This run uses the ASAP7 PDK with modified .lib files. The gates' delay, capacitance and power values were changed, so the results differ from those of the original ASAP7. The other PDK files (.lef, .gds, wire RC) are unchanged.

`config.mk`:
```
export PLATFORM = asap7
export DESIGN_NAME = mc_ctrl
export DESIGN_NICKNAME = d
export VERILOG_FILES = /design/src/rtl/mc_ctrl.sv
export SDC_FILE = /design/constraint.sdc
export NUM_CORES = 1
export LEC_CHECK = 0
export BC_NLDM_LIB_FILES = /design/modified/asap7sc7p5t_AO_RVT_FF_nldm_211120.lib /design/modified/asap7sc7p5t_INVBUF_RVT_FF_nldm_220122.lib /design/modified/asap7sc7p5t_OA_RVT_FF_nldm_211120.lib /design/modified/asap7sc7p5t_SIMPLE_RVT_FF_nldm_211120.lib /design/modified/asap7sc7p5t_SEQ_RVT_FF_nldm_220123.lib
export BUFFER_PORTS_ARGS = -buffer_cell BUFx3_ASAP7_75t_R
export CAP_MARGIN = 40
export CORE_MARGIN = 0.75
export CORE_UTILIZATION = 25
export CORNER = BC
export DETAILED_ROUTE_END_ITERATION = 10
export PLACE_DENSITY = 0.49
export SLEW_MARGIN = 10
export SYNTH_ARGS = -nofsm -noshare
export SYNTH_HDL_FRONTEND = slang
export SYNTH_SLANG_ARGS = --single-unit
```
`constraint.sdc`:
```
# times in ps, capacitances in fF
create_clock -name clk -period 370 [get_ports clk]
set_clock_uncertainty 5 [all_clocks]
set_input_delay 18.5 -clock clk [delete_from_list [all_inputs] [get_ports clk]]
set_output_delay 18.5 -clock clk [all_outputs]
set_load 3 [all_outputs]
```
`src/rtl/mc_ctrl.sv`:
```
// -----------------------------------------------------------------------------
// mc_ctrl -- multi-cycle control unit for the MIPS datapath.
//
// Walks each instruction through FETCH / DECODE / execute / memory / writeback
// states, talking to a variable-latency unified memory over a req/ack
// handshake. Counts retired instructions and pulses `illegal` on opcodes it
// does not implement.
//
// Optional feature: define MC_CTRL_MDU_EN to add mult/multu/div/divu and
// mfhi/mflo, together with the mdu_start / mdu_op ports.
//
// Ports:
//   clk, reset_n        clock (rising edge), asynchronous active-low reset
//   opcode, funct       instruction fields from the IR
//   alu_zero            ALU result is zero (beq decision)
//   mem_ack             memory finishes the current request this cycle
//   mem_req, mem_we     memory request (held until ack) and write qualifier
//   iord                memory address select: 0=PC, 1=ALUOut
//   ir_write, pc_write  IR load / PC update enables
//   pc_src              00=PC+4, 01=branch target, 10=jump target, 11=rs
//   alu_src_a/b, ext_op ALU operand selects and immediate extension mode
//   alu_op              ALU function
//   reg_write, reg_dst  register-file write enable and destination select
//   wb_src              writeback source: 00=ALUOut, 01=MDR, 10=PC, 11=HI/LO
//   illegal             one-cycle pulse on an unsupported instruction
//   retired_cnt         retired-instruction counter (wraps)
//   state_dbg           current state encoding
//   mdu_start, mdu_op   (MC_CTRL_MDU_EN only) multiply/divide unit control
// -----------------------------------------------------------------------------
module mc_ctrl #(
    parameter int CNT_W   = 32,
    parameter int MDU_LAT = 8
) (
    input  logic             clk,
    input  logic             reset_n,
    input  logic [5:0]       opcode,
    input  logic [5:0]       funct,
    input  logic             alu_zero,
    input  logic             mem_ack,
    output logic             mem_req,
    output logic             mem_we,
    output logic             iord,
    output logic             ir_write,
    output logic             pc_write,
    output logic [1:0]       pc_src,
    output logic             alu_src_a,
    output logic [1:0]       alu_src_b,
    output logic             ext_op,
    output logic [2:0]       alu_op,
    output logic             reg_write,
    output logic [1:0]       reg_dst,
    output logic [1:0]       wb_src,
    output logic             illegal,
    output logic [CNT_W-1:0] retired_cnt,
`ifdef MC_CTRL_MDU_EN
    output logic             mdu_start,
    output logic [1:0]       mdu_op,
`endif
    output logic [3:0]       state_dbg
);

    typedef enum logic [3:0] {
        FETCH    = 4'd0,
        DECODE   = 4'd1,
        EXEC     = 4'd2,
        ALUWB    = 4'd3,
        ADDR     = 4'd4,
        MEMRD    = 4'd5,
        MEMWB    = 4'd6,
        MEMWR    = 4'd7,
        BRANCH   = 4'd8,
        JUMP     = 4'd9,
        JR       = 4'd10,
        MDUSTART = 4'd11,
        MDUBUSY  = 4'd12
    } state_t;

    localparam logic [2:0] ALU_NONE = 3'b000;
    localparam logic [2:0] ALU_ADD  = 3'b010;
    localparam logic [2:0] ALU_SUB  = 3'b110;
    localparam logic [2:0] ALU_OR   = 3'b001;
    localparam logic [2:0] ALU_LUI  = 3'b111;
    localparam logic [2:0] ALU_SLL  = 3'b011;

    state_t state, state_nxt;
    logic   retire;

    // Instruction decode. The IR is stable from DECODE until the next FETCH
    // completes, so these terms are safe to use in every post-fetch state.
    logic is_rtype, is_addu, is_subu, is_sll, is_jr;
    logic is_ori, is_lui, is_lw, is_sw, is_beq, is_j, is_jal;
    logic is_mf, is_mdu, is_alu;

    assign is_rtype = (opcode == 6'b000000);
    assign is_addu  = is_rtype && (funct == 6'b100001);
    assign is_subu  = is_rtype && (funct == 6'b100011);
    assign is_sll   = is_rtype && (funct == 6'b000000);
    assign is_jr    = is_rtype && (funct == 6'b001000);
    assign is_ori   = (opcode == 6'b001101);
    assign is_lui   = (opcode == 6'b001111);
    assign is_lw    = (opcode == 6'b100011);
    assign is_sw    = (opcode == 6'b101011);
    assign is_beq   = (opcode == 6'b000100);
    assign is_j     = (opcode == 6'b000010);
    assign is_jal   = (opcode == 6'b000011);

`ifdef MC_CTRL_MDU_EN
    assign is_mf  = is_rtype && ((funct == 6'b010000) || (funct == 6'b010010));
    assign is_mdu = is_rtype && (funct[5:2] == 4'b0110);
`else
    assign is_mf  = 1'b0;
    assign is_mdu = 1'b0;
`endif

    assign is_alu = is_addu | is_subu | is_sll | is_ori | is_lui | is_mf;

`ifdef MC_CTRL_MDU_EN
    localparam int BW = $clog2(MDU_LAT + 1);
    logic [BW-1:0] busy_cnt;
    logic          busy_done;

    assign busy_done = (busy_cnt == BW'(MDU_LAT - 1));

    always_ff @(posedge clk or negedge reset_n) begin
        if (!reset_n)
            busy_cnt <= '0;
        else if (state == MDUSTART)
            busy_cnt <= '0;
        else if (state == MDUBUSY)
            busy_cnt <= busy_cnt + 1'b1;
    end
`else
    logic unused_mdu_lat;
    assign unused_mdu_lat = (MDU_LAT > 0);
`endif

    always_ff @(posedge clk or negedge reset_n) begin
        if (!reset_n) begin
            state       <= FETCH;
            retired_cnt <= '0;
        end else begin
            state <= state_nxt;
            if (retire)
                retired_cnt <= retired_cnt + CNT_W'(1);
        end
    end

    assign state_dbg = state;

    // Outputs are forced low while reset_n is asserted so that a request in
    // flight is withdrawn immediately rather than at the next clock.
    always_comb begin
        state_nxt = state;
        retire    = 1'b0;
        mem_req   = 1'b0;
        mem_we    = 1'b0;
        iord      = 1'b0;
        ir_write  = 1'b0;
        pc_write  = 1'b0;
        pc_src    = 2'b00;
        alu_src_a = 1'b0;
        alu_src_b = 2'b00;
        ext_op    = 1'b0;
        alu_op    = ALU_NONE;
        reg_write = 1'b0;
        reg_dst   = 2'b00;
        wb_src    = 2'b00;
        illegal   = 1'b0;
`ifdef MC_CTRL_MDU_EN
        mdu_start = 1'b0;
        mdu_op    = 2'b00;
`endif
        if (reset_n) begin
            case (state)
                FETCH: begin
                    mem_req   = 1'b1;
                    alu_src_b = 2'b01;
                    alu_op    = ALU_ADD;
                    if (mem_ack) begin
                        ir_write  = 1'b1;
                        pc_write  = 1'b1;
                        state_nxt = DECODE;
                    end
                end
                DECODE: begin
                    // Precompute the branch target into ALUOut.
                    alu_src_b = 2'b11;
                    alu_op    = ALU_ADD;
                    if (is_alu)                state_nxt = EXEC;
                    else if (is_lw || is_sw)   state_nxt = ADDR;
                    else if (is_beq)           state_nxt = BRANCH;
                    else if (is_j || is_jal)   state_nxt = JUMP;
                    else if (is_jr)            state_nxt = JR;
                    else if (is_mdu)           state_nxt = MDUSTART;
                    else begin
                        illegal   = 1'b1;
                        retire    = 1'b1;
                        state_nxt = FETCH;
                    end
                end
                EXEC: begin
                    alu_src_a = 1'b1;
                    alu_src_b = is_rtype ? 2'b00 : 2'b10;
                    ext_op    = is_ori;
                    if (is_addu)      alu_op = ALU_ADD;
                    else if (is_subu) alu_op = ALU_SUB;
                    else if (is_sll)  alu_op = ALU_SLL;
                    else if (is_ori)  alu_op = ALU_OR;
                    else if (is_lui)  alu_op = ALU_LUI;
                    state_nxt = ALUWB;
                end
                ALUWB: begin
                    reg_write = 1'b1;
                    wb_src    = is_mf ? 2'b11 : 2'b00;
                    reg_dst   = is_rtype ? 2'b01 : 2'b00;
                    retire    = 1'b1;
                    state_nxt = FETCH;
                end
                ADDR: begin
                    alu_src_a = 1'b1;
                    alu_src_b = 2'b10;
                    alu_op    = ALU_ADD;
                    state_nxt = is_lw ? MEMRD : MEMWR;
                end
                MEMRD: begin
                    mem_req = 1'b1;
                    iord    = 1'b1;
                    if (mem_ack) state_nxt = MEMWB;
                end
                MEMWB: begin
                    reg_write = 1'b1;
                    wb_src    = 2'b01;
                    retire    = 1'b1;
                    state_nxt = FETCH;
                end
                MEMWR: begin
                    mem_req = 1'b1;
                    mem_we  = 1'b1;
                    iord    = 1'b1;
                    if (mem_ack) begin
                        retire    = 1'b1;
                        state_nxt = FETCH;
                    end
                end
                BRANCH: begin
                    alu_src_a = 1'b1;
                    alu_op    = ALU_SUB;
                    pc_write  = alu_zero;
                    pc_src    = 2'b01;
                    retire    = 1'b1;
                    state_nxt = FETCH;
                end
                JUMP: begin
                    pc_write = 1'b1;
                    pc_src   = 2'b10;
                    // PC already holds PC+4 here, which is the link value.
                    if (is_jal) begin
                        reg_write = 1'b1;
                        reg_dst   = 2'b10;
                        wb_src    = 2'b10;
                    end
                    retire    = 1'b1;
                    state_nxt = FETCH;
                end
                JR: begin
                    pc_write  = 1'b1;
                    pc_src    = 2'b11;
                    retire    = 1'b1;
                    state_nxt = FETCH;
                end
`ifdef MC_CTRL_MDU_EN
                MDUSTART: begin
                    mdu_start = 1'b1;
                    mdu_op    = funct[1:0];
                    state_nxt = MDUBUSY;
                end
                MDUBUSY: begin
                    if (busy_done) begin
                        retire    = 1'b1;
                        state_nxt = FETCH;
                    end
                end
`endif
                default: state_nxt = FETCH;
            endcase
        end
    end

endmodule

```
`asap7_excerpts/config.mk`:
```
# From asap7/config.mk (excerpt)
# A value set with ?= is a default, which the design's own settings replace.
export DONT_USE_CELLS          = *x1p*_ASAP7* *xp*_ASAP7*
export DONT_USE_CELLS          += SDF* ICG*
export MIN_ROUTING_LAYER       ?= M2
export MIN_CLK_ROUTING_LAYER   ?= M4
export MAX_ROUTING_LAYER       ?= M7
```
`asap7_excerpts/tech.lef`:
```
# From asap7/lef/asap7_tech_1x_201209.lef (excerpt)
LAYER M1
  TYPE ROUTING ;
  DIRECTION VERTICAL ;
  PITCH 0.036 ;
  WIDTH 0.018 ;
END M1
LAYER M2
  TYPE ROUTING ;
  DIRECTION HORIZONTAL ;
  WIDTH 0.018 ;
  PITCH 0.045 0.036 ;
END M2
LAYER M3
  TYPE ROUTING ;
  DIRECTION VERTICAL ;
  PITCH 0.036 ;
  WIDTH 0.018 ;
END M3
LAYER M4
  TYPE ROUTING ;
  DIRECTION HORIZONTAL ;
  PITCH 0.048 ;
  WIDTH 0.024 ;
END M4
LAYER M5
  TYPE ROUTING ;
  DIRECTION VERTICAL ;
  PITCH 0.048 ;
  WIDTH 0.024 ;
END M5
LAYER M6
  TYPE ROUTING ;
  DIRECTION HORIZONTAL ;
  PITCH 0.064 ;
  WIDTH 0.032 ;
END M6
LAYER M7
  TYPE ROUTING ;
  DIRECTION VERTICAL ;
  PITCH 0.064 ;
  WIDTH 0.032 ;
  TYPE ROUTING ;
  DIRECTION VERTICAL ;
END M7
# From asap7/lef/asap7sc7p5t_28_R_1x_220121a.lef (excerpt)
SITE asap7sc7p5t
  CLASS CORE ;
  SIZE 0.054 BY 0.270 ;
END asap7sc7p5t
```
`asap7_excerpts/setRC.tcl`:
```
# From asap7/setRC.tcl (excerpt)
# kohm/um and fF/um, for estimates until the routed wires are extracted.
set_layer_rc -layer M2 -resistance 4.62311E-02 -capacitance 1.84542E-01
set_layer_rc -layer M3 -resistance 3.63251E-02 -capacitance 1.53955E-01
set_layer_rc -layer M4 -resistance 2.03083E-02 -capacitance 1.89434E-01
set_layer_rc -layer M5 -resistance 1.93005E-02 -capacitance 1.71593E-01
set_layer_rc -layer M6 -resistance 1.18619E-02 -capacitance 1.76146E-01
set_layer_rc -layer M7 -resistance 1.25311E-02 -capacitance 1.47030E-01
set_wire_rc -signal -resistance 3.23151E-02 -capacitance 1.73323E-01
set_wire_rc -clock -resistance 5.13971E-02 -capacitance 1.44549E-01
```
`asap7_excerpts/modified/cells.lib`:
```
/* modified .lib: these are not the original PDK's values */
/* An excerpt, not the whole library; the values are the modified ones that the flow read. It holds,
   for a selection of cell families, the type with the most total area after synthesis (run 1). It
   also covers part of the worst setup path after layout (run 1). Delay tables are given for some
   arcs of that path, cut to the rows and columns near its slews and loads. Further tables are
   examples, with their first few index points only. Units and nominal conditions, the same in each
   file, are given once. Everything else is left out. */
/* /design/modified/asap7sc7p5t_AO_RVT_FF_nldm_211120.lib (modified) */
library (asap7sc7p5t_AO_RVT_FF_nldm_211120) {
  delay_model : table_lookup;
  capacitive_load_unit (1,ff);
  leakage_power_unit : "1pW";
  time_unit : "1ps";
  voltage_unit : "1V";
  input_threshold_pct_fall : 50;
  input_threshold_pct_rise : 50;
  nom_voltage : 0.77;
  output_threshold_pct_fall : 50;
  output_threshold_pct_rise : 50;
  slew_lower_threshold_pct_fall : 10;
  slew_lower_threshold_pct_rise : 10;
  slew_upper_threshold_pct_fall : 90;
  slew_upper_threshold_pct_rise : 90;
  lu_table_template (delay_template_7x7_x1) {
    variable_1 : input_net_transition;
    variable_2 : total_output_net_capacitance;
  }
  cell (AO21x1_ASAP7_75t_R) {
    area : 0.08748;
    leakage_power () {
      value : 120.562;
    }
    pin (Y) {
      direction : output;
      function : "(A1 * A2) + (B)";
      timing () {
        related_pin : "A1";
        timing_sense : positive_unate;
        timing_type : combinational;
        cell_rise (delay_template_7x7_x1) {
          index_1 ("5, 10, 20");
          index_2 ("0.72, 1.44, 2.88");
          values ( \
            "9.96746, 11.8062, 15.0998", \
            "10.6772, 12.519, 15.8081", \
            "11.8522, 13.7277, 17.0519" \
          );
        }
      }
    }
    pin (A1) {
      direction : input;
      capacitance : 0.669609;
    }
    pin (A2) {
      direction : input;
      capacitance : 0.684907;
    }
    pin (B) {
      direction : input;
      capacitance : 0.68522;
    }
  }
}
/* /design/modified/asap7sc7p5t_INVBUF_RVT_FF_nldm_220122.lib (modified) */
library (asap7sc7p5t_INVBUF_RVT_FF_nldm_211120) {
  lu_table_template (delay_template_7x7_x1) {
    variable_1 : input_net_transition;
    variable_2 : total_output_net_capacitance;
  }
  cell (BUFx2_ASAP7_75t_R) {
    area : 0.0729;
    leakage_power () {
      value : 179.176;
    }
    pin (Y) {
      direction : output;
      function : "A";
      timing () {
        related_pin : "A";
        timing_sense : positive_unate;
        timing_type : combinational;
        cell_rise (delay_template_7x7_x1) {
          index_1 ("5, 10, 20");
          index_2 ("1.44, 2.88");
          values ( \
            "10.1381, 11.9652", \
            "11.3563, 13.1787", \
            "13.5151, 15.3262" \
          );
        }
      }
    }
    pin (A) {
      direction : input;
      capacitance : 0.750155;
    }
  }
  cell (INVx1_ASAP7_75t_R) {
    area : 0.04374;
    leakage_power () {
      value : 45.3365;
    }
    pin (Y) {
      direction : output;
      function : "!A";
      timing () {
        related_pin : "A";
        timing_sense : negative_unate;
        timing_type : combinational;
        cell_rise (delay_template_7x7_x1) {
          index_1 ("5, 10");
          index_2 ("0.72, 1.44, 2.88");
          values ( \
            "4.53029, 6.25288, 9.62597", \
            "5.8195, 7.71972, 11.0776" \
          );
        }
      }
    }
    pin (A) {
      direction : input;
      capacitance : 0.690553;
    }
  }
}
/* /design/modified/asap7sc7p5t_OA_RVT_FF_nldm_211120.lib (modified) */
library (asap7sc7p5t_OA_RVT_FF_nldm_211120) {
  lu_table_template (delay_template_7x7_x1) {
    variable_1 : input_net_transition;
    variable_2 : total_output_net_capacitance;
  }
  cell (OA211x2_ASAP7_75t_R) {
    area : 0.11664;
    leakage_power () {
      value : 201.062;
    }
    pin (Y) {
      direction : output;
      function : "(A1 * B * C) + (A2 * B * C)";
      timing () {
        related_pin : "A1";
        timing_sense : positive_unate;
        timing_type : combinational;
        cell_rise (delay_template_7x7_x1) {
          index_1 ("5, 10");
          index_2 ("1.44, 2.88");
          values ( \
            "21.2949, 24.4679", \
            "22.8566, 25.9243" \
          );
        }
      }
    }
    pin (A1) {
      direction : input;
      capacitance : 0.671046;
    }
    pin (A2) {
      direction : input;
      capacitance : 0.70732;
    }
    pin (B) {
      direction : input;
      capacitance : 0.541901;
    }
    pin (C) {
      direction : input;
      capacitance : 0.554604;
    }
  }
}
/* /design/modified/asap7sc7p5t_SIMPLE_RVT_FF_nldm_211120.lib (modified) */
library (asap7sc7p5t_SIMPLE_RVT_FF_nldm_250407) {
  lu_table_template (delay_template_7x7) {
    variable_1 : input_net_transition;
    variable_2 : total_output_net_capacitance;
  }
  power_lut_template (power_template_7x7) {
    variable_1 : input_transition_time;
    variable_2 : total_output_net_capacitance;
  }
  cell (AND2x2_ASAP7_75t_R) {
    area : 0.08748;
    cell_leakage_power : 178.21;
    leakage_power () {
      value : 178.21;
    }
    pin (Y) {
      direction : output;
      function : "(A * B)";
      timing () {
        related_pin : "A";
        timing_sense : positive_unate;
        timing_type : combinational;
        cell_rise (delay_template_7x7) {
          index_1 ("5, 10");
          index_2 ("1.44, 2.88");
          values ( \
            "14.0734, 16.4832", \
            "15.0128, 17.4203" \
          );
        }
      }
    }
    pin (A) {
      direction : input;
      capacitance : 0.842635;
    }
    pin (B) {
      direction : input;
      capacitance : 0.859746;
    }
  }
  cell (MAJx2_ASAP7_75t_R) {
    area : 0.13122;
    cell_leakage_power : 199.898;
    leakage_power () {
      value : 199.898;
    }
    pin (Y) {
      direction : output;
      function : "(A * B) + (A * C) + (B * C)";
      timing () {
        related_pin : "A";
        timing_sense : positive_unate;
        timing_type : combinational;
        cell_rise (delay_template_7x7) {
          index_1 ("5, 10, 20");
          index_2 ("1.44, 2.88");
          values ( \
            "15.0712, 17.4029", \
            "16.3811, 18.7092", \
            "18.9722, 21.2934" \
          );
        }
      }
    }
    pin (A) {
      direction : input;
      capacitance : 0.66669;
    }
    pin (B) {
      direction : input;
      capacitance : 1.26321;
    }
    pin (C) {
      direction : input;
      capacitance : 1.08783;
    }
  }
  cell (NAND2x1_ASAP7_75t_R) {
    area : 0.08748;
    cell_leakage_power : 90.5483;
    leakage_power () {
      value : 90.5483;
    }
    pin (Y) {
      direction : output;
      function : "(!A) + (!B)";
      timing () {
        related_pin : "A";
        timing_sense : negative_unate;
        timing_type : combinational;
        cell_rise (delay_template_7x7) {
          index_1 ("5, 10");
          index_2 ("0.72, 1.44, 2.88");
          values ( \
            "8.60798, 10.8305, 15.1507", \
            "10.4273, 12.6631, 17.0127" \
          );
        }
      }
    }
    pin (A) {
      direction : input;
      capacitance : 1.45662;
    }
    pin (B) {
      direction : input;
      capacitance : 1.45874;
    }
  }
  cell (NOR2x1_ASAP7_75t_R) {
    area : 0.08748;
    cell_leakage_power : 110.554;
    leakage_power () {
      value : 110.554;
    }
    pin (Y) {
      direction : output;
      function : "(!A * !B)";
      timing () {
        related_pin : "A";
        timing_sense : negative_unate;
        timing_type : combinational;
        cell_rise (delay_template_7x7) {
          index_1 ("5, 10, 20");
          index_2 ("0.72, 1.44, 2.88");
          values ( \
            "5.90341, 7.54702, 10.7617", \
            "6.96379, 8.65986, 11.8906", \
            "8.3299, 10.3521, 13.942" \
          );
        }
      }
    }
    pin (A) {
      direction : input;
      capacitance : 1.1657;
    }
    pin (B) {
      direction : input;
      capacitance : 1.18148;
    }
  }
  cell (OR4x1_ASAP7_75t_R) {
    area : 0.10206;
    cell_leakage_power : 129.068;
    leakage_power () {
      value : 129.068;
    }
    pin (Y) {
      direction : output;
      function : "(A) + (B) + (C) + (D)";
      timing () {
        related_pin : "D";
        timing_sense : positive_unate;
        timing_type : combinational;
        cell_fall (delay_template_7x7) {
          index_1 ("10, 20, 40");
          index_2 ("1.44, 2.88");
          values ( \
            "25.6502, 29.788", \
            "26.9826, 31.1202", \
            "29.1279, 33.3252" \
          );
        }
      }
      internal_power () {
        related_pin : "D";
        rise_power (power_template_7x7) {
          index_1 ("5, 10, 20");
          index_2 ("0.72, 1.44, 2.88");
          values ( \
            "0.309165, 0.319231, 0.328423", \
            "0.306487, 0.31672, 0.32518", \
            "0.303067, 0.310232, 0.318656" \
          );
        }
      }
    }
    pin (A) {
      direction : input;
      capacitance : 0.643791;
    }
    pin (B) {
      direction : input;
      capacitance : 0.601372;
    }
    pin (C) {
      direction : input;
      capacitance : 0.600087;
    }
    pin (D) {
      direction : input;
      capacitance : 0.617834;
    }
  }
  cell (OR5x1_ASAP7_75t_R) {
    area : 0.11664;
    pin (Y) {
      direction : output;
      function : "(A) + (B) + (C) + (D) + (E)";
      timing () {
        related_pin : "D";
        timing_sense : positive_unate;
        timing_type : combinational;
        cell_fall (delay_template_7x7) {
          index_1 ("10, 20, 40, 80");
          index_2 ("2.88, 5.76, 11.52");
          values ( \
            "35.4369, 42.9201, 55.8717", \
            "36.8892, 44.3737, 57.332", \
            "39.3948, 46.8862, 59.8615", \
            "43.0094, 50.6966, 63.8587" \
          );
        }
      }
      timing () {
        related_pin : "E";
        timing_sense : positive_unate;
        timing_type : combinational;
        cell_fall (delay_template_7x7) {
          index_1 ("10, 20");
          index_2 ("1.44, 2.88");
          values ( \
            "31.2498, 35.7928", \
            "32.5318, 37.0685" \
          );
        }
      }
    }
    pin (A) {
      direction : input;
      capacitance : 0.555993;
    }
    pin (B) {
      direction : input;
      capacitance : 0.512028;
    }
    pin (C) {
      direction : input;
      capacitance : 0.510065;
    }
    pin (D) {
      direction : input;
      capacitance : 0.510462;
    }
    pin (E) {
      direction : input;
      capacitance : 0.550416;
    }
  }
  cell (TIEHIx1_ASAP7_75t_R) {
    area : 0.04374;
    cell_leakage_power : 2.04969;
    leakage_power () {
      value : 2.04969;
    }
    pin (H) {
      direction : output;
      function : "1";
    }
  }
  cell (XNOR2x1_ASAP7_75t_R) {
    area : 0.17496;
    pin (Y) {
      direction : output;
      function : "(A * B) + (!A * !B)";
      timing () {
        related_pin : "B";
        timing_sense : non_unate;
        timing_type : combinational;
        cell_rise (delay_template_7x7) {
          index_1 ("5, 10, 20");
          index_2 ("0.72, 1.44");
          values ( \
            "7.04018, 8.86412", \
            "8.17564, 9.98844", \
            "9.85374, 11.9699" \
          );
        }
      }
    }
    pin (A) {
      direction : input;
      capacitance : 1.95022;
    }
    pin (B) {
      direction : input;
      capacitance : 1.97112;
    }
  }
  cell (XNOR2x2_ASAP7_75t_R) {
    area : 0.16038;
    cell_leakage_power : 199.131;
    leakage_power () {
      value : 199.131;
    }
    pin (Y) {
      direction : output;
      function : "(A * B) + (!A * !B)";
      internal_power () {
        related_pin : "B";
        rise_power (power_template_7x7) {
          index_1 ("5, 10, 20");
          index_2 ("1.44, 2.88, 5.76");
          values ( \
            "1.37095, 1.39258, 1.41094", \
            "1.35785, 1.37819, 1.39768", \
            "1.34991, 1.37066, 1.39033" \
          );
        }
      }
    }
    pin (A) {
      direction : input;
      capacitance : 1.2554;
    }
    pin (B) {
      direction : input;
      capacitance : 1.17663;
    }
  }
}
/* /design/modified/asap7sc7p5t_SEQ_RVT_FF_nldm_220123.lib (modified) */
library (asap7sc7p5t_SEQ_RVT_FF_nldm_220123) {
  lu_table_template (delay_template_7x7) {
    variable_1 : input_net_transition;
    variable_2 : total_output_net_capacitance;
  }
  power_lut_template (passive_power_template_7x1) {
    variable_1 : input_transition_time;
  }
  cell (DFFASRHQNx1_ASAP7_75t_R) {
    area : 0.37908;
    leakage_power () {
      value : 354.648;
    }
    pin (QN) {
      direction : output;
      function : "IQN";
      timing () {
        related_pin : "CLK";
        timing_sense : non_unate;
        timing_type : rising_edge;
        cell_fall (delay_template_7x7) {
          index_1 ("10, 20");
          index_2 ("1.44, 2.88, 5.76");
          values ( \
            "50.7933, 58.4363, 70.0891", \
            "54.1764, 61.8299, 73.4833" \
          );
        }
      }
    }
    pin (CLK) {
      direction : input;
      capacitance : 0.724539;
      internal_power () {
        when : "(!D * !RESETN * !SETN * !QN)";
        rise_power (passive_power_template_7x1) {
          index_1 ("5, 10");
          values ( \
            "0.26091, 0.257135" \
          );
        }
      }
    }
    pin (D) {
      direction : input;
      capacitance : 0.897738;
    }
    pin (RESETN) {
      direction : input;
      capacitance : 1.15619;
    }
    pin (SETN) {
      direction : input;
      capacitance : 1.67682;
    }
    ff (IQN,IQNN) {
      clear : "!SETN";
      clocked_on : "CLK";
      next_state : "!D";
      preset : "!RESETN";
    }
  }
}
```
# results with the modified .lib
# After elaboration in Yosys (flattened, before gate mapping)
# Index checks and enable logic that the tools add are counted.
[word_totals]
reg_bits = 36
inputBits = 16
output_inout_bits = 56
elab_cells = 102
[classes]
addsub = 1
eq_ne = 23
n_mux = 55
n_bitwise = 4
reduce_logical = 17
[op_table]
columns = ["operator", "count"]
rows = [
  ["32-bit by 1-bit adder with 32-bit output, second input constant", 1],
  ["4-bit two-way mux", 8],
  ["1-bit two-way mux", 25],
  ["6-bit == test, second input constant", 4],
  ["4-bit case mux with 6 select lines", 1],
  ["6-bit by 4-bit == test with 1-bit output, second input constant", 3],
  ["3-bit two-way mux", 6],
  ["4-bit by 3-bit == test with 1-bit output, second input constant", 4],
  ["2-bit two-way mux", 7],
  ["4-bit == test, second input constant", 3],
  ["6-bit by 2-bit == test with 1-bit output, second input constant", 2],
  ["6-bit zero test", 2],
  ["3-bit case mux with 3 select lines", 1],
  ["3-bit OR reduction", 3],
  ["4-bit by 2-bit == test with 1-bit output, second input constant", 2],
  ["2-bit case mux with 2 select lines", 2],
  ["2-bit case mux with 4 select lines", 1],
  ["6-bit by 3-bit == test with 1-bit output, second input constant", 1],
  ["2-bit != test, second input constant", 3],
  ["1-bit case mux with 3 select lines", 2],
  ["2-bit case mux with 3 select lines", 1],
  ["2-bit OR reduction", 3],
  ["5-bit OR reduction", 1],
  ["4-bit by 1-bit == test with 1-bit output, second input constant", 1],
  ["6 further kinds", 13],
]

# Longest topological paths before layout
# Gate-level depths: netlist (run 1).
[logic_depth]
ltp_word = 9
depth_mapped = 9
mapped_depth_nobuf = 7

# Worst setup path after synthesis (run 1)
# Ideal clock, no wire load.
[synth_timing]
path_kind = "register to register"
startpoint = "register retired_cnt[5]"
endpoint = "register retired_cnt[31]"
setup_ps = 18.6
arrival_time_ps = 264.5
required_ps = 346.4
slack_ps = 81.8
stages_incl_launch_ff = 9
path_buffers = 1
period_less_slack_ps = 288.2
path_cell_list = "DFFASRHQNx1 -> OR3x2 -> OR4x1 -> OR5x1 -> BUFx3 -> OR4x1 -> OR4x1 -> OR5x1 -> XNOR2x1"
[synth_between]
elab_chain_cells = 1
[synth_lines]
columns = ["item", "line", "rtl"]
rows = [
  ["from (decl)", "54", "output logic [CNT_W-1:0] retired_cnt,"],
  ["from (signal assigned)", "144", "retired_cnt <= retired_cnt + CNT_W'(1);"],
  ["32-bit by 1-bit adder with 32-bit output", "144", ""],
]
# Every way passes these cells.
# A chain may end at the register's enable or synchronous reset.

# Worst setup path after layout (run 1)
# Same ends and word-level chain as after synthesis.

# The excerpt's cells in the synthesized netlist (run 1)
[synth_cell_usage]
columns = ["cell_type", "count", "total_area_um2"]
rows = [
  ["DFFASRHQNx1", 36, 13.647],
  ["XNOR2x2", 28, 4.491],
  ["OR4x1", 22, 2.245],
  ["INVx1", 46, 2.012],
  ["OR5x1", 11, 1.283],
  ["BUFx2", 15, 1.094],
  ["AND2x2", 12, 1.050],
  ["AO21x1", 12, 1.050],
  ["NAND2x1", 6, 0.525],
  ["NOR2x1", 6, 0.525],
  ["OA211x2", 4, 0.467],
  ["XNOR2x1", 1, 0.175],
  ["MAJx2", 1, 0.131],
  ["TIEHIx1", 1, 0.044],
  ["other types (17)", 63, 6.546],
  ["all cells", 264, 35.284],
]

# Slew, load and delay along the final worst setup path (run 1)
# Loads are pin plus wire capacitance. Wire resistance can move a delay away from a plain table lookup.
[layout_path_start]
path_kind = "register to register"
launch_clk_at_ps = 33.7
[layout_arcs]
columns = ["cell_type", "pins", "edges", "wire_delay_in_ps", "input_transition_ps", "load_fF", "arc_delay_ps"]
rows = [
  ["DFFASRHQNx1", "CLK to QN", "rise to fall", 0.0, 15.7, 4.69, 67.4],
  ["OR3x2", "A to Y", "fall to fall", 0.5, 45.6, 5.19, 34.9],
  ["OR4x1", "C to Y", "fall to fall", 1.1, 19.3, 3.39, 32.0],
  ["OR5x1", "D to Y", "fall to fall", 0.4, 21.4, 6.58, 45.9],
  ["OR4x1", "D to Y", "fall to fall", 0.7, 37.7, 1.96, 30.3],
  ["OR4x1", "D to Y", "fall to fall", 0.1, 15.2, 2.16, 28.3],
  ["OR5x1", "E to Y", "fall to fall", 0.3, 16.3, 2.10, 34.0],
  ["XNOR2x1", "B to Y", "fall to rise", 0.2, 16.9, 0.94, 9.9],
]
[layout_capture]
arrival_time_ps = 319.9
required_ps = 383.6
slack_ps = 63.7

# results with the modified .lib
==> results of run 1 <==
-- cell families after synthesis --
logic type | count (synthesis)
fa+ha+maj | 1
buf+inv | 62
other cells | 1
xor+xnor | 32
simple gates | 102
compound gates | 30
flops | 36
-- worst reg2reg max path, delay by kind of cell, from the launching register on --
kind	cells	stage delay (ps)
AND/OR/NAND/NOR	6	209
flip-flops	1	67
XOR/XNOR	1	10
-- cell usage in the layout, fill, tap and decap left out, types with 2 or more instances in the layout --
cell	Yosys	routed
BUFx3_ASAP7_75t_R	1	76
AND5x1_ASAP7_75t_R	4	4
OAI21x1_ASAP7_75t_R	4	4
AND2x2_ASAP7_75t_R	12	12
AND4x1_ASAP7_75t_R	8	8
TIEHIx1_ASAP7_75t_R	1	36
NAND2x1_ASAP7_75t_R	6	6
OR3x1_ASAP7_75t_R	19	19
OR5x1_ASAP7_75t_R	11	11
OR2x2_ASAP7_75t_R	2	2
AO221x1_ASAP7_75t_R	2	2
XOR2x2_ASAP7_75t_R	3	3
AO21x1_ASAP7_75t_R	12	12
INVx1_ASAP7_75t_R	46	46
OA21x2_ASAP7_75t_R	2	2
OA211x2_ASAP7_75t_R	4	4
BUFx2_ASAP7_75t_R	15	3
OR4x1_ASAP7_75t_R	22	22
NOR2x1_ASAP7_75t_R	6	6
AND3x1_ASAP7_75t_R	11	11
DFFASRHQNx1_ASAP7_75t_R	36	36
BUFx4_ASAP7_75t_R	0	5
XNOR2x2_ASAP7_75t_R	28	28
-- metrics by stage --
step / cell area (sq um) / total power, mW / utilization [%] / hold WS [ps] / setup WS, ps
after detailed placement: 45.4 / 0.436 / 33.1 / 24.5 / 67.2
final: 46.2 / 0.531 / 33.7 / 2.77 / 63.7
after floorplan: 36.8 / 0.362 / - / -6.95 / 81.8
after global routing: 46.2 / 0.554 / 33.7 / 2.56 / 57.0
after CTS: 46.2 / 0.538 / 33.7 / 2.42 / 64.7
after global placement: 44.8 / 0.427 / 32.6 / 40.5 / 69.0
-- registers in the layout, summed over array words and instances, names as in the netlist --
register,count
state_dbg,4
retired_cnt,32
-- layout make-up --
type	count	area [sq um]	area share [%]
Clock buffer	6	0.583	1.26
Clock inverter	1	0.0729	0.158
Inverter	46	2.01	4.35
Multi-Input combinational cell	165	18.4	39.8
Sequential cell	36	13.6	29.5
Tap cell	86	2.51	5.42
Tie cell	36	1.57	3.41
Timing Repair Buffer	80	7.44	16.1
-- metal layers --
metal / vias to the layer above / GRT usage, % / part of all wire [%]
M2: 1521 / 12.4 / 41
M1: 1083 / - / -
M6: 0 / 0 / 0
M4: 34 / 2.01 / 8.7
M5: 0 / 1.55 / 2.9
M3: 141 / 10.7 / 47
M7: - / 0 / 0
-- cell usage after synthesis (6+ instances only) --
cell type	instances
AO21x1_ASAP7_75t_R	12
NAND2x1_ASAP7_75t_R	6
AND3x1_ASAP7_75t_R	11
INVx1_ASAP7_75t_R	46
OR3x1_ASAP7_75t_R	19
OR4x1_ASAP7_75t_R	22
DFFASRHQNx1_ASAP7_75t_R	36
OR5x1_ASAP7_75t_R	11
BUFx2_ASAP7_75t_R	15
AND2x2_ASAP7_75t_R	12
AND4x1_ASAP7_75t_R	8
NOR2x1_ASAP7_75t_R	6
XNOR2x2_ASAP7_75t_R	28
-- where the power goes --
part | internal, mW | switching (mW)
Sequential | 0.101 | 0.0188
Clock | 0.0359 | 0.0622
Combinational | 0.135 | 0.178
-- path summary, 6_finish.rpt --
| path | from | endpoint | depth (start not counted) |
|---|---|---|---|
| max | retired_cnt[5] | retired_cnt[31] | 7 |
| min | mem_ack | state_dbg[0] | 3 |
| max reg2reg | retired_cnt[5] | retired_cnt[31] | 7 |
| min reg2reg | retired_cnt[31] | retired_cnt[31] | 2 |
| max in group asynchronous | reset_n | retired_cnt[20] | 5 |
| min in group asynchronous | reset_n | retired_cnt[5] | 4 |
==> impl_results.html, run 1 <==
<table>
<tr><th>Metric</th><th>Value</th></tr>
<tr><th colspan="2">Synth</th></tr>
<tr><td>Yosys synthesis warning count</td><td>1</td></tr>
<tr><td>Average cell area after synthesis</td><td>0.134 sq um</td></tr>
<tr><td>Synthesized-area fraction occupied by adder cells</td><td>0.372%</td></tr>
<tr><td>Post-synthesis instance total</td><td>264</td></tr>
<tr><td>Cell area after technology mapping</td><td>35.3 sq um</td></tr>
<tr><td>Most area-hungry cell type in the Yosys netlist</td><td>DFFASRHQNx1_ASAP7_75t_R</td></tr>
<tr><td>Post-synth cell types</td><td>31</td></tr>
<tr><td>Share of flip-flops with an asynchronous set or reset after synthesis</td><td>100%</td></tr>
<tr><td>Xor and xnor area share after synthesis</td><td>14.6%</td></tr>
<tr><td>Main synth FF type</td><td>DFFASRHQNx1_ASAP7_75t_R</td></tr>
<tr><td>Synthesized flop and latch total</td><td>36</td></tr>
<tr><td>Share of the synthesized area in the top cell type</td><td>38.7%</td></tr>
<tr><td>Top cells by area in the synthesized netlist</td><td>DFFASRHQNx1_ASAP7_75t_R (39%), XNOR2x2_ASAP7_75t_R (13%), OR4x1_ASAP7_75t_R (6.4%)</td></tr>
<tr><td>Post-synthesis compound-gate area fraction</td><td>9.38%</td></tr>
<tr><td>Post-synthesis simple-gate area fraction</td><td>27.8%</td></tr>
<tr><td>Largest family of logic cells by synthesized area</td><td>simple AND/OR/NAND/NOR gates</td></tr>
<tr><td>Share of synthesized area occupied by flip-flops and latches</td><td>38.7%</td></tr>
<tr><th colspan="2">Worst setup path</th></tr>
<tr><td>Crit path arrival time</td><td>320 ps</td></tr>
<tr><td>Worst setup slack for register-to-register paths</td><td>64 ps</td></tr>
<tr><td>Critical path, cell by cell</td><td>OR3x2 &gt; OR4x1 &gt; OR5x1 &gt; OR4x1 &gt; OR4x1 &gt; OR5x1 &gt; XNOR2x1</td></tr>
<tr><td>Data required time at the worst endpoint</td><td>384 ps</td></tr>
<tr><td>Endpoint class of the critical path</td><td>flip-flop</td></tr>
<tr><td>Kind of cell adding the most delay to the critical path</td><td>simple AND/OR/NAND/NOR gates</td></tr>
<tr><td>Slowest cell on the critical path</td><td>DFFASRHQNx1_ASAP7_75t_R</td></tr>
<tr><td>Number of buffers and inverters on the critical path</td><td>0</td></tr>
<tr><td>Most common cell on crit path</td><td>OR4x1_ASAP7_75t_R</td></tr>
<tr><td>Maximum fanout along the worst path</td><td>8</td></tr>
<tr><td>Highest cell delay on the worst timing path</td><td>67 ps</td></tr>
<tr><td>Critical path class</td><td>flip-flop to flip-flop</td></tr>
<tr><td>Kind of launch point of the worst setup path</td><td>flip-flop</td></tr>
<tr><th colspan="2">Detailed routing</th></tr>
<tr><td>Via count</td><td>2779</td></tr>
<tr><td>Final routed wire length divided by cell count</td><td>1.71 um</td></tr>
<tr><td>Residual DRC</td><td>0</td></tr>
<tr><td>Detailed-routed wire length on M3</td><td>365 um</td></tr>
<tr><td>Post-Route WL</td><td>781 um</td></tr>
<tr><td>Iter 0 DRT Violations</td><td>35</td></tr>
<tr><td>Routed vias/inst</td><td>6.09</td></tr>
<tr><td>Routed length on M2</td><td>324 um</td></tr>
<tr><td>M4 routed WL</td><td>68 um</td></tr>
<tr><td>Detailed-router iteration count before antenna repair</td><td>2</td></tr>
<tr><td>Final antenna-violating net count</td><td>0</td></tr>
<tr><th colspan="2">Power and ir drop</th></tr>
<tr><td>Peak supply drop</td><td>3160 uV</td></tr>
<tr><td>P per Cell Area</td><td>11500 nW/um^2</td></tr>
<tr><td>Cell leakage power</td><td>48.2 nW</td></tr>
<tr><th colspan="2">Timing</th></tr>
<tr><td>Setup repair after global routing missed its margin</td><td>false</td></tr>
<tr><td>Setup violators final</td><td>0</td></tr>
<tr><td>Pins Over Slew Limit</td><td>0</td></tr>
<tr><td>Period Utilization, post-route</td><td>82.8%</td></tr>
<tr><td>Shortest period the worst path allows</td><td>306 ps</td></tr>
<tr><td>Maximum achievable frequency</td><td>3270 MHz</td></tr>
<tr><td>Worst slew margin relative to its limit</td><td>79.2%</td></tr>
<tr><td>Accumulated negative setup slack</td><td>0 ps</td></tr>
<tr><td>Worst-margin pin slew</td><td>66.5 ps</td></tr>
<tr><td>Final hold violation count</td><td>0</td></tr>
<tr><th colspan="2">Placed design</th></tr>
<tr><td>Number of placed instances with taps included</td><td>447</td></tr>
<tr><td># port buffers</td><td>71</td></tr>
<tr><td>DP HPWL</td><td>599 um</td></tr>
<tr><td>Final RePlAce weighted congestion</td><td>0.519</td></tr>
<tr><th colspan="2">CTS</th></tr>
<tr><td>CTS Buf Count</td><td>5</td></tr>
<tr><td>CTS Hold Buffers Added</td><td>2</td></tr>
<tr><td>Maximum buffer depth of the clock tree</td><td>2</td></tr>
<tr><td>Number of gates given a new drive strength after cts</td><td>0</td></tr>
<tr><td>Worst-path clk slew</td><td>16 ps</td></tr>
<tr><td>Clock tree from TritonCTS</td><td>built</td></tr>
<tr><td>Clock sinks</td><td>36</td></tr>
<tr><td>CTS Root Buffer Type</td><td>BUFx4_ASAP7_75t_R</td></tr>
<tr><td>Buffers inserted during post-CTS setup optimization</td><td>0</td></tr>
<tr><td>Worst-skew pair later-pin latency</td><td>34 ps</td></tr>
<tr><td>Clock H-tree levels</td><td>2</td></tr>
<tr><th colspan="2">Finish</th></tr>
<tr><td>Number of antenna diodes</td><td>0</td></tr>
<tr><td>Layout Nets</td><td>386</td></tr>
<tr><td>Area overhead of the layout relative to synthesis</td><td>31.0%</td></tr>
<tr><td>Fraction of final layout cells sized beyond drive strength 1</td><td>37.8%</td></tr>
<tr><td>Count of filler cells inserted in the layout</td><td>677</td></tr>
<tr><td>Post-Layout Cell Count</td><td>456</td></tr>
<tr><th colspan="2">Die</th></tr>
<tr><td>Starting density of the core</td><td>25.7%</td></tr>
<tr><td>Number of I/O pins</td><td>72</td></tr>
<tr><td>Width of the chip</td><td>13.4 um</td></tr>
<tr><td>Floorplan die height</td><td>13.4 um</td></tr>
<tr><td>Core area</td><td>137 sq um</td></tr>
<tr><td>Die ar.</td><td>179 sq um</td></tr>
<tr><td>Number of placement rows</td><td>43</td></tr>
<tr><th colspan="2">Global route</th></tr>
<tr><td>Maximum number of pins on one net before global-route repair</td><td>31</td></tr>
<tr><td>Global-route wire length before repair</td><td>1290 um</td></tr>
<tr><td>Residual overflow from global routing</td><td>0</td></tr>
<tr><td>Total Routing Usage GR</td><td>5.46%</td></tr>
<tr><td>Number of global-route vias before repair</td><td>2724</td></tr>
<tr><th colspan="2">Status</th></tr>
<tr><td>Result of the run</td><td>complete, no violations</td></tr>
<tr><th colspan="2">Worst hold path</th></tr>
<tr><td>Path class of the lowest-slack min-delay path</td><td>input pin to flip-flop</td></tr>
<tr><th colspan="2">Run</th></tr>
<tr><td>Reported max-cap violation count</td><td>0</td></tr>
</table>
Note: power is estimated with default switching activity, not from simulation.
==> inputs of run 2 (changes only) <==
- ABC_AREA: unset -> 1
- PLACE_DENSITY: 0.49 -> 0.5
- clock period: 370 -> 270 ps (I/O delays scaled with it)
# results with the modified .lib
==> impl_results.html, run 2 <==
<table>
<tr><th>Metric</th><th>Value</th></tr>
<tr><th colspan="2">Status</th></tr>
<tr><td>Result of the run</td><td>complete, no violations</td></tr>
<tr><th colspan="2">Detailed routing</th></tr>
<tr><td>Via count</td><td>3332</td></tr>
<tr><td>Residual DRC</td><td>0</td></tr>
<tr><td>Final routed wire length divided by cell count</td><td>1.54 um</td></tr>
<tr><td>Routed vias/inst</td><td>5.53</td></tr>
<tr><td>Post-Route WL</td><td>926 um</td></tr>
<tr><td>Detailed-router iteration count before antenna repair</td><td>2</td></tr>
<tr><td>Final antenna-violating net count</td><td>0</td></tr>
<tr><td>Iter 0 DRT Violations</td><td>28</td></tr>
<tr><th colspan="2">Worst hold path</th></tr>
<tr><td>Capture endpoint of the worst hold path</td><td>state_dbg[3]</td></tr>
<tr><td>Worst hold path startpoint</td><td>mem_ack</td></tr>
<tr><td>Path class of the lowest-slack min-delay path</td><td>input pin to flip-flop</td></tr>
<tr><td>Instance count along the most critical hold path</td><td>3</td></tr>
<tr><th colspan="2">Die</th></tr>
<tr><td>Number of placement rows</td><td>49</td></tr>
<tr><td>Die ar.</td><td>219 sq um</td></tr>
<tr><td>Core area</td><td>176 sq um</td></tr>
<tr><td>Number of I/O pins</td><td>72</td></tr>
<tr><td>Width of the chip</td><td>14.8 um</td></tr>
<tr><td>Starting density of the core</td><td>25.2%</td></tr>
<tr><td>Floorplan die height</td><td>14.8 um</td></tr>
<tr><th colspan="2">Timing</th></tr>
<tr><td>Maximum achievable frequency</td><td>3830 MHz</td></tr>
<tr><td>Setup repair after global routing missed its margin</td><td>false</td></tr>
<tr><td>Pins Over Slew Limit</td><td>0</td></tr>
<tr><td>Period Utilization, post-route</td><td>96.6%</td></tr>
<tr><td>Worst slew margin relative to its limit</td><td>82.3%</td></tr>
<tr><td>Worst-margin pin slew</td><td>56.5 ps</td></tr>
<tr><td>Accumulated negative setup slack</td><td>0 ps</td></tr>
<tr><td>Worst setup slack after layout</td><td>9.09 ps</td></tr>
<tr><td>Shortest period the worst path allows</td><td>261 ps</td></tr>
<tr><td>Final hold violation count</td><td>0</td></tr>
<tr><td>Setup violators final</td><td>0</td></tr>
<tr><th colspan="2">Finish</th></tr>
<tr><td>Fraction of final layout cells sized beyond drive strength 1</td><td>33.1%</td></tr>
<tr><td>Layout Nets</td><td>521</td></tr>
<tr><td>Largest Register</td><td>retired_cnt</td></tr>
<tr><td>Area overhead of the layout relative to synthesis</td><td>29.5%</td></tr>
<tr><td>Flip-flop count of the largest register, all copies and words added</td><td>32</td></tr>
<tr><td>Number of antenna diodes</td><td>0</td></tr>
<tr><td>Most frequent cells in the layout</td><td>INVx1_ASAP7_75t_R (91), BUFx3_ASAP7_75t_R (89), NOR2x1_ASAP7_75t_R (70), DFFASRHQNx1_ASAP7_75t_R (36), TIEHIx1_ASAP7_75t_R (36)</td></tr>
<tr><td>Post-Layout Cell Count</td><td>603</td></tr>
<tr><td>Most common cell after layout, fill and taps aside</td><td>INVx1_ASAP7_75t_R</td></tr>
<tr><td>Finished Core Util</td><td>32.6%</td></tr>
<tr><th colspan="2">Worst setup path</th></tr>
<tr><td>Worst setup slack for register-to-register paths</td><td>21 ps</td></tr>
<tr><td>RR Endpoint</td><td>retired_cnt[27]</td></tr>
<tr><td>Critical path class</td><td>flip-flop to output pin</td></tr>
<tr><td>Crit path arrival time</td><td>242 ps</td></tr>
<tr><td>Endpoint class of the critical path</td><td>output pin</td></tr>
<tr><td>Maximum fanout along the worst path</td><td>4</td></tr>
<tr><td>Kind of launch point of the worst setup path</td><td>flip-flop</td></tr>
<tr><td>Depth of the worst register-to-register path</td><td>7</td></tr>
<tr><td>R2R Path Start</td><td>retired_cnt[2]</td></tr>
<tr><td>Data required time at the worst endpoint</td><td>252 ps</td></tr>
<tr><th colspan="2">Placed design</th></tr>
<tr><td>Final RePlAce weighted congestion</td><td>0.508</td></tr>
<tr><td>DP HPWL</td><td>767 um</td></tr>
<tr><td>Worst setup timing slack at the placement stage</td><td>22.8 ps</td></tr>
<tr><td># port buffers</td><td>71</td></tr>
<tr><td>Number of placed instances with taps included</td><td>587</td></tr>
<tr><th colspan="2">Global route</th></tr>
<tr><td>Total Routing Usage GR</td><td>5.43%</td></tr>
<tr><td>Number of global-route vias before repair</td><td>3281</td></tr>
<tr><td>Peak-usage layer in the global routing report</td><td>M2</td></tr>
<tr><td>Routing usage on M3</td><td>11.1%</td></tr>
<tr><td>Residual overflow from global routing</td><td>0</td></tr>
<tr><td>Global-route wire length before repair</td><td>1520 um</td></tr>
<tr><td>M4 Usage GRT</td><td>2.26%</td></tr>
<tr><td>Maximum number of pins on one net before global-route repair</td><td>33</td></tr>
<tr><td>M2 routing resource usage after global routing</td><td>11.7%</td></tr>
<tr><th colspan="2">CTS</th></tr>
<tr><td>Worst-path clk slew</td><td>16 ps</td></tr>
<tr><td>Clock tree from TritonCTS</td><td>built</td></tr>
<tr><td>Clock sinks</td><td>36</td></tr>
<tr><td>CTS Buf Count</td><td>5</td></tr>
<tr><td>Clock H-tree levels</td><td>2</td></tr>
<tr><td>Maximum buffer depth of the clock tree</td><td>2</td></tr>
<tr><td>CTS Root Buffer Type</td><td>BUFx4_ASAP7_75t_R</td></tr>
<tr><td>Worst-skew pair later-pin latency</td><td>35 ps</td></tr>
<tr><th colspan="2">Synth</th></tr>
<tr><td>Most area-hungry cell type in the Yosys netlist</td><td>DFFASRHQNx1_ASAP7_75t_R</td></tr>
<tr><td>Share of the synthesized area in the top cell type</td><td>30.9%</td></tr>
<tr><td>Post-synthesis compound-gate area fraction</td><td>12.6%</td></tr>
<tr><td>Yosys synthesis warning count</td><td>1</td></tr>
<tr><td>Average cell area after synthesis</td><td>0.118 sq um</td></tr>
<tr><td>Post-synthesis simple-gate area fraction</td><td>35.4%</td></tr>
<tr><td>Post-synth cell types</td><td>33</td></tr>
<tr><td>Share of flip-flops with an asynchronous set or reset after synthesis</td><td>100%</td></tr>
<tr><td>Xor and xnor area share after synthesis</td><td>9.07%</td></tr>
<tr><td>Top cells by area in the synthesized netlist</td><td>DFFASRHQNx1_ASAP7_75t_R (31%), NOR2x1_ASAP7_75t_R (14%), XOR2x2_ASAP7_75t_R (9.1%)</td></tr>
<tr><td>Largest family of logic cells by synthesized area</td><td>simple AND/OR/NAND/NOR gates</td></tr>
<tr><td>Post-synth top cells</td><td>INVx1_ASAP7_75t_R (91), NOR2x1_ASAP7_75t_R (71), DFFASRHQNx1_ASAP7_75t_R (36), XOR2x2_ASAP7_75t_R (25), AOI21x1_ASAP7_75t_R (23)</td></tr>
<tr><td>Share of synthesized area occupied by flip-flops and latches</td><td>30.9%</td></tr>
<tr><td>Cell area after technology mapping</td><td>44.2 sq um</td></tr>
<tr><td>Synthesized flop and latch total</td><td>36</td></tr>
<tr><td>Post-synthesis instance total</td><td>376</td></tr>
<tr><td>Synthesized-area fraction occupied by adder cells</td><td>0%</td></tr>
<tr><td>Main synth FF type</td><td>DFFASRHQNx1_ASAP7_75t_R</td></tr>
<tr><td>Leading cell type by number of instances after synthesis</td><td>INVx1_ASAP7_75t_R</td></tr>
<tr><th colspan="2">Power and ir drop</th></tr>
<tr><td>Proportion of power drawn by flip-flops and latches</td><td>22.8%</td></tr>
<tr><td>Internal power consumption</td><td>0.547 mW</td></tr>
<tr><td>Proportion of power drawn by the clock network</td><td>11.9%</td></tr>
<tr><td>Switching Fraction</td><td>52.7%</td></tr>
<tr><td>P per Cell Area</td><td>20200 nW/um^2</td></tr>
<tr><td>Peak supply drop</td><td>4180 uV</td></tr>
<tr><td>Cell leakage power</td><td>56.9 nW</td></tr>
<tr><td>Switching pwr</td><td>0.609 mW</td></tr>
<tr><td>Logic gate share of total power</td><td>65.3%</td></tr>
<tr><th colspan="2">Run</th></tr>
<tr><td>Reported max-cap violation count</td><td>0</td></tr>
</table>
run 2: how the worst max path moves through the flow:
stage	slack, ps	from	to
finish	9	state_dbg[3]	alu_op[1]
global route	0.8	state_dbg[3]	alu_op[1]
CTS	4	state_dbg[3]	alu_op[1]
detailed placement	23	state_dbg[1]	retired_cnt[16]
global placement	24	state_dbg[1]	retired_cnt[16]
floorplan	21	state_dbg[3]	retired_cnt[16]
run 2: area by class of cell:
type,count,area (sq um)
clock inverters,1,0.0729
tie cells,36,1.57
flip-flops and latches,36,13.6
inverters,102,4.64
well taps,98,2.86
repair buffers,94,8.59
fillers,915,119
clock buffers,6,0.583
multi-input cells,230,25.3
run 2: kinds of logic (layout without fill, tap and decap cells):
| family | after synthesis | count (layout) |
|---|---|---|
| flops | 36 | 36 |
| compound gates | 48 | 48 |
| xor+xnor | 25 | 25 |
| buf+inv | 109 | 203 |
| simple gates | 157 | 157 |
| other cells | 1 | 36 |
run 2: power by group through the flow:
stage               combinational, mW  clock (mW)  sequential [mW]
floorplan                       0.549           0            0.273
global placement                0.745           0            0.271
detailed placement              0.750           0            0.271
CTS                             0.762       0.140            0.265
global route                    0.793       0.147            0.269
finish                          0.755       0.137            0.264
run 2: timing repair:
item / in CTS / in global routing
hold buffers: 3 / 0
hold endpoints to repair: 19 / 0
setup buffers: 1 / 5
gates resized for setup: 0 / 1
setup endpoints to repair: 1 / 1
pin swaps: 0 / 0
run 2: worst max-delay path, stage by stage (launching register included):
cell,delay (ps)
DFFASRHQNx1_ASAP7_75t_R,50
BUFx3_ASAP7_75t_R,16
INVx2_ASAP7_75t_R,11
NOR2x2_ASAP7_75t_R,10
BUFx3_ASAP7_75t_R,13
AND2x2_ASAP7_75t_R,14
INVx1_ASAP7_75t_R,9
AND2x2_ASAP7_75t_R,18
OA21x2_ASAP7_75t_R,18
OR2x2_ASAP7_75t_R,12
OA21x2_ASAP7_75t_R,17
INVx1_ASAP7_75t_R,5
BUFx3_ASAP7_75t_R,11
run 2: routing by layer:
metal	vias to the layer above	routed length (um)
M1	1366	-
M2	1794	366
M3	134	451
M4	38	81
M5	0	27
M6	0	0
M7	-	0
run 2: through the flow:
step / cell area (sq um) / total power, mW / hold WS [ps]
floorplan: 45.7 / 0.822 / -12.0
global placement: 55.3 / 1.02 / 31.2
detailed placement: 55.8 / 1.02 / 19.6
CTS: 56.7 / 1.17 / 0.401
global route: 57.2 / 1.21 / 0.676
finish: 57.2 / 1.16 / 1.55
